### src/rtl/fuel_gauge_ctrl_if.sv
// Signal bundle between the fuel gauge sequencing controller and its environment.
// The controller owns the slave side; stimulus or a host drives the master side.
interface fuel_gauge_ctrl_if;
   logic       sample_tick_in;
   logic [3:0] raw_lvl_in;
   logic       blank_req_in;
   logic [3:0] flvl_out;
   logic       bmode_out;
   logic       low_fuel_out;
   logic       ready_out;
   logic [1:0] state_out;

   modport master (
      output sample_tick_in,
      output raw_lvl_in,
      output blank_req_in,
      input  flvl_out,
      input  bmode_out,
      input  low_fuel_out,
      input  ready_out,
      input  state_out
   );

   modport slave (
      input  sample_tick_in,
      input  raw_lvl_in,
      input  blank_req_in,
      output flvl_out,
      output bmode_out,
      output low_fuel_out,
      output ready_out,
      output state_out
   );
endinterface

### src/rtl/fuel_gauge_ctrl.sv
// Fuel gauge sequencing controller: 4-sample moving average of the sensor, low-fuel
// FSM with hysteresis and a blink generator driving the gauge blank-mode input.
module fuel_gauge_ctrl #(
   parameter int unsigned LOW_THRESH = 2,
   parameter int unsigned HYST       = 2,
   parameter int unsigned BLINK_DIV  = 4,
   parameter int unsigned CNT_W      = 16
) (
   input  logic               clk_in,
   input  logic               rst_n_in,
   fuel_gauge_ctrl_if.slave   fg
);

   typedef enum logic [1:0] {
      StStartup = 2'b00,
      StNormal  = 2'b01,
      StLow     = 2'b10
   } state_e;

   localparam logic [3:0]       LoThresh = 4'(LOW_THRESH);
   localparam logic [3:0]       HiThresh = 4'(LOW_THRESH + HYST);
   localparam logic [CNT_W-1:0] BlinkMax = CNT_W'(BLINK_DIV - 1);

   state_e           state_q, state_d;
   logic [3:0]       win_q [4];
   logic [3:0]       win_d [4];
   logic [2:0]       fill_q, fill_d;
   logic [CNT_W-1:0] cnt_q, cnt_d;
   logic             phase_q, phase_d;
   logic [3:0]       flvl_q, flvl_d;
   logic             bmode_q, bmode_d;
   logic             low_fuel_q, low_fuel_d;
   logic             ready_q, ready_d;

   logic [5:0]       avg_sum;
   logic [3:0]       avg_new;

   // Sum of the window as it will look after this tick shifts in.
   assign avg_sum = 6'(fg.raw_lvl_in) + 6'(win_q[0]) + 6'(win_q[1]) + 6'(win_q[2]);
   assign avg_new = avg_sum[5:2];

   always_comb begin
      win_d      = win_q;
      fill_d     = fill_q;
      flvl_d     = flvl_q;
      state_d    = state_q;
      cnt_d      = cnt_q;
      phase_d    = phase_q;
      bmode_d    = bmode_q;

      if (fg.sample_tick_in) begin
         win_d[0] = fg.raw_lvl_in;
         win_d[1] = win_q[0];
         win_d[2] = win_q[1];
         win_d[3] = win_q[2];
         flvl_d   = avg_new;
         if (fill_q != 3'd4) begin
            fill_d = fill_q + 3'd1;
         end

         case (state_q)
            StStartup: begin
               if (fill_q == 3'd3) begin
                  state_d = (avg_new <= LoThresh) ? StLow : StNormal;
               end
            end
            StNormal: begin
               if (avg_new <= LoThresh) begin
                  state_d = StLow;
               end
            end
            StLow: begin
               if (avg_new >= HiThresh) begin
                  state_d = StNormal;
               end
            end
            default: state_d = StStartup;
         endcase
      end

      // Blink runs only while staying in LOW; entering or leaving clears it.
      if (state_q == StLow && state_d == StLow) begin
         if (cnt_q == BlinkMax) begin
            cnt_d   = '0;
            phase_d = ~phase_q;
         end else begin
            cnt_d   = cnt_q + CNT_W'(1);
         end
      end else begin
         cnt_d   = '0;
         phase_d = 1'b0;
      end

      if (fg.blank_req_in) begin
         bmode_d = 1'b1;
      end else begin
         case (state_d)
            StStartup: bmode_d = 1'b1;
            StNormal:  bmode_d = 1'b0;
            StLow:     bmode_d = phase_d;
            default:   bmode_d = 1'b1;
         endcase
      end

      ready_d    = (fill_d == 3'd4);
      low_fuel_d = (state_d == StLow);
   end

   always_ff @(posedge clk_in or negedge rst_n_in) begin
      if (!rst_n_in) begin
         state_q    <= StStartup;
         win_q[0]   <= '0;
         win_q[1]   <= '0;
         win_q[2]   <= '0;
         win_q[3]   <= '0;
         fill_q     <= '0;
         cnt_q      <= '0;
         phase_q    <= 1'b0;
         flvl_q     <= '0;
         bmode_q    <= 1'b1;
         low_fuel_q <= 1'b0;
         ready_q    <= 1'b0;
      end else begin
         state_q    <= state_d;
         win_q[0]   <= win_d[0];
         win_q[1]   <= win_d[1];
         win_q[2]   <= win_d[2];
         win_q[3]   <= win_d[3];
         fill_q     <= fill_d;
         cnt_q      <= cnt_d;
         phase_q    <= phase_d;
         flvl_q     <= flvl_d;
         bmode_q    <= bmode_d;
         low_fuel_q <= low_fuel_d;
         ready_q    <= ready_d;
      end
   end

   assign fg.flvl_out     = flvl_q;
   assign fg.bmode_out    = bmode_q;
   assign fg.low_fuel_out = low_fuel_q;
   assign fg.ready_out    = ready_q;
   assign fg.state_out    = state_q;

endmodule
### src/flat_wrapper.sv
// flat-port wrapper written by rule: the top's interface ports become plain ports
module fuel_gauge_ctrl_flat 
#(
   parameter int unsigned LOW_THRESH = 2,
   parameter int unsigned HYST       = 2,
   parameter int unsigned BLINK_DIV  = 4,
   parameter int unsigned CNT_W      = 16
)
  (clk_in, rst_n_in, fg_sample_tick_in, fg_raw_lvl_in, fg_blank_req_in, fg_flvl_out, fg_bmode_out, fg_low_fuel_out, fg_ready_out, fg_state_out);
  fuel_gauge_ctrl_if fg_i ();
  input  logic clk_in;
  input  logic rst_n_in;
  input wire logic [$bits(fg_i.sample_tick_in)-1:0] fg_sample_tick_in;
  input wire logic [$bits(fg_i.raw_lvl_in)-1:0] fg_raw_lvl_in;
  input wire logic [$bits(fg_i.blank_req_in)-1:0] fg_blank_req_in;
  output wire logic [$bits(fg_i.flvl_out)-1:0] fg_flvl_out;
  output wire logic [$bits(fg_i.bmode_out)-1:0] fg_bmode_out;
  output wire logic [$bits(fg_i.low_fuel_out)-1:0] fg_low_fuel_out;
  output wire logic [$bits(fg_i.ready_out)-1:0] fg_ready_out;
  output wire logic [$bits(fg_i.state_out)-1:0] fg_state_out;
  assign fg_i.sample_tick_in = fg_sample_tick_in;
  assign fg_i.raw_lvl_in = fg_raw_lvl_in;
  assign fg_i.blank_req_in = fg_blank_req_in;
  assign fg_flvl_out = fg_i.flvl_out;
  assign fg_bmode_out = fg_i.bmode_out;
  assign fg_low_fuel_out = fg_i.low_fuel_out;
  assign fg_ready_out = fg_i.ready_out;
  assign fg_state_out = fg_i.state_out;
  fuel_gauge_ctrl #(.LOW_THRESH(LOW_THRESH), .HYST(HYST), .BLINK_DIV(BLINK_DIV), .CNT_W(CNT_W)) u_core (.clk_in(clk_in), .rst_n_in(rst_n_in), .fg(fg_i));
endmodule
### config.mk
export PLATFORM = asap7
export DESIGN_NAME = fuel_gauge_ctrl_flat
export DESIGN_NICKNAME = d
export VERILOG_FILES = /design/src/rtl/fuel_gauge_ctrl_if.sv /design/src/rtl/fuel_gauge_ctrl.sv /design/src/flat_wrapper.sv
export SDC_FILE = /design/constraint.sdc
export NUM_CORES = 1
export LEC_CHECK = 0
export BUFFER_PORTS_ARGS = -buffer_cell BUFx2_ASAP7_75t_R
export CORE_MARGIN = 1.2
export CORE_UTILIZATION = 25
export CORNER = TC
export DETAILED_ROUTE_END_ITERATION = 12
export PLACE_DENSITY = 0.52
export SLEW_MARGIN = 20
export SYNTH_ARGS = -nofsm -noshare
export SYNTH_HDL_FRONTEND = slang
export SYNTH_SLANG_ARGS = --single-unit
### constraint.sdc
# times in ps, capacitances in fF
create_clock -name clk_in -period 780 [get_ports clk_in]
set_input_delay 117 -clock clk_in [delete_from_list [all_inputs] [get_ports clk_in]]
set_output_delay 117 -clock clk_in [all_outputs]
set_load 3 [all_outputs]
==> impl_metrics.tcl <==
set metrics [dict create \
    critPathTopFamily "adder cells" \
    grt_pass1_vias 1821 \
    rows 40 \
    grt_max_degree 42 \
    core_area_um2 118.4 \
    skew_ps 4.423 \
    clock_path_buffers 2 \
    nets 275 \
    required_ps 833 \
    rsz0062_at_grt "no" \
    cts_max_level 2 \
    synthCells 203 \
    setup_viol 0 \
    cts_resized 0 \
    die_area_um2 180.7 \
    fin_crit_sh 0.7218 \
    slew_headroom 0.4100 \
    cp_data_arrival_time_ps 616 \
    yosysTopAreaCellShare 0.5098 \
    mostFrequentLayoutCells "DFFASRHQNx1 (41), TIEHIx1 (41), INVx1 (31)" \
    critPathKind "reg -> reg" \
    gr-total-overflow 0 \
    synth_area_um2 30.49 \
    path_buf_inv 3 \
    critical_path_peak_fanout 3 \
    first_iter_violations 52 \
    tightest_slew_ps 188.8 \
    seq_area_frac_synth 0.5098 \
    dieHeight_um 13.44 \
    clkSlewWorstSetupHoldPaths_ps 25 \
    fp.dieW_um 13.44 \
    ys.flop_type "DFFASRHQNx1" \
    boundaryPins 17 \
    postPlaceCellArea_um2 35.15 \
    final_cell_area_um2 36.16 \
    routedWlPerCell_um 1.404 \
    clockRootBuffer "BUFx4" \
    drc 0 \
    post_drt_via_cell_ratio 5.445 \
    drv_slew 0 \
    antenna_left 0 \
    crit_path_end_kind "register" \
    multiInputGateArea_um2 12.96 \
    total_power_w 0.0001874 \
    grt_usage 0.03466 \
    postCtsSetupRepairBufs 0 \
    synthArstFlopShare 1.000 \
    worstHoldPathType "reg -> reg" \
    drive_above_1_share 0.2664 \
    synth.area.top_cells "DFFASRHQNx1 (51%), NAND2x1 (6.3%), FAx1 (6.0%)" \
    irDropWorstVdd_uv 1727 \
    maxCapViolations 0 \
    fin_tns_setup_ps 0 \
    hold_viol 0 \
    power.density_nw_per_um2 5184 \
    first_pass_iters 2 \
    status "completed" \
    dp_hpwl_um 343.9 \
    clkLatencyLatePin_ps 57 \
    cts_hold_buf 0 \
    cts_tree "built" \
    start_util 0.2575 \
    fmax_mhz 1776 \
    cpMaxStageDelayCell "DFFASRHQNx1" \
    startpoint_type "register" \
    grt_pass1_wl_um 824 \
    ys_ff_latch 41 \
    seq_area_um2 15.54 \
    avgSynthCellArea_um2 0.1502 \
    dr_total_vias 1846 \
    cts.sinks 41 \
    syn_to_final_growth_pct 18.60 \
    synth.distinct_cells 26 \
    crit_chain "INVx1, AND2x2, FAx1, FAx1, FAx1, INVx1, FAx1, FAx1, INVx1, OA211x2, AO22x1, AO22x1, XNOR2x2, OR3x1" \
    place_congestion 0.4853 \
    antenna_cells 0 \
    fill_cells 541 \
    p_leak_nw 21.71 \
    port_buffers 16 \
    path_common_cell "FAx1" \
    cts_buffers 5 \
    yosys.area.top_type "DFFASRHQNx1" \
    drt_wl_total_um 476 \
    yosysWarnings 1 \
    worst_path_largest_cell_delay_ps 73 \
    min_period_ps 563.0 \
]
[where the power goes]
group | total (W) | switching, W | internal, W
sequential | 0.0000673 | 0.00000661 | 0.0000607
combinational | 0.0000759 | 0.0000400 | 0.0000359
clock | 0.0000442 | 0.0000213 | 0.0000229
[area by class of cell]
class | instances | area share
Clock buffer | 7 | 0.02540
Clock inverter | 1 | 0.002419
Inverter | 31 | 0.03750
Multi-Input combinational cell | 122 | 0.3585
Sequential cell | 41 | 0.4298
Tap cell | 80 | 0.06452
Tie cell | 41 | 0.04960
Timing Repair Buffer | 16 | 0.03226
[routing by layer]
layer / track usage / part of all wire / wire [um]
M3: 0.06341 / 0.46 / 220
M7: 0 / 0 / 0
M6: 0 / 0 / 0
M5: 0.009048 / 0.019 / 9
M2: 0.08249 / 0.44 / 211
M4: 0.01560 / 0.071 / 34
[synth_stat cells, types with 3 or more instances]
| cell | count |
|---|---|
| AO21x1 | 9 |
| OR3x1 | 5 |
| AND2x2 | 13 |
| INVx1 | 31 |
| NOR2x1 | 5 |
| AND3x1 | 13 |
| XOR2x2 | 3 |
| NAND2x1 | 22 |
| XNOR2x2 | 3 |
| AND4x1 | 3 |
| OR2x2 | 6 |
| DFFASRHQNx1 | 41 |
| OA21x2 | 12 |
| BUFx2 | 8 |
| OA211x2 | 5 |
| FAx1 | 9 |
[per-stage QoR]
| stage | cells | hold slack (ps) | utilization | setup slack, ps |
|---|---|---|---|---|
| 2_1_floorplan | 243 | 58.72 | - | 200.6 |
| 3_3_place_gp | 331 | 61.25 | 0.2969 | 173.1 |
| 3_5_place_dp | 331 | 61.70 | 0.2969 | 163.4 |
| 4_1_cts | 339 | 60.66 | 0.3054 | 212.4 |
| 5_1_grt | 339 | 62.33 | 0.3054 | 187.9 |
| 6_report | 339 | 60.07 | 0.3054 | 217.0 |
[flip-flops by register name (all words and copies together) (netlist names)]
name	count
u_core.cnt_q	16
u_core.fg.bmode_out	1
u_core.fg.flvl_out	4
u_core.fg.low_fuel_out	1
u_core.fg.ready_out	1
u_core.fg.state_out	2
u_core.fill_q	3
u_core.phase_q	1
u_core.win_q	12
[final timing paths]
path	start	endpoint	slack, ps	depth (start not counted)
max in group asynchronous	rst_n_in	u_core.fg.bmode_out$_DFF_PN1_	615	1
min in group asynchronous	rst_n_in	u_core.cnt_q[3]$_DFF_PN0_	88	1
worst max register to register	u_core.win_q[12]$_DFFE_PN0P_	u_core.fg.bmode_out$_DFF_PN1_	217	14
worst min-delay path	u_core.win_q[4]$_DFFE_PN0P_	u_core.win_q[4]$_DFFE_PN0P_	60	1
worst min register to register	u_core.win_q[4]$_DFFE_PN0P_	u_core.win_q[4]$_DFFE_PN0P_	60	1
worst max-delay path	u_core.win_q[12]$_DFFE_PN0P_	u_core.fg.bmode_out$_DFF_PN1_	217	14
[kinds of logic after synthesis]
kind of cell	after synthesis	synth area share
other	1	0.001435
adder cells (fa/ha/maj)	10	0.06456
buffers and inverters	39	0.06361
flip-flops	41	0.5098
AND/OR/NAND/NOR	75	0.2238
AO/OA/AOI/OAI	31	0.1052
XOR/XNOR	6	0.03156
No activity file was read; power rests on OpenSTA's default activity.
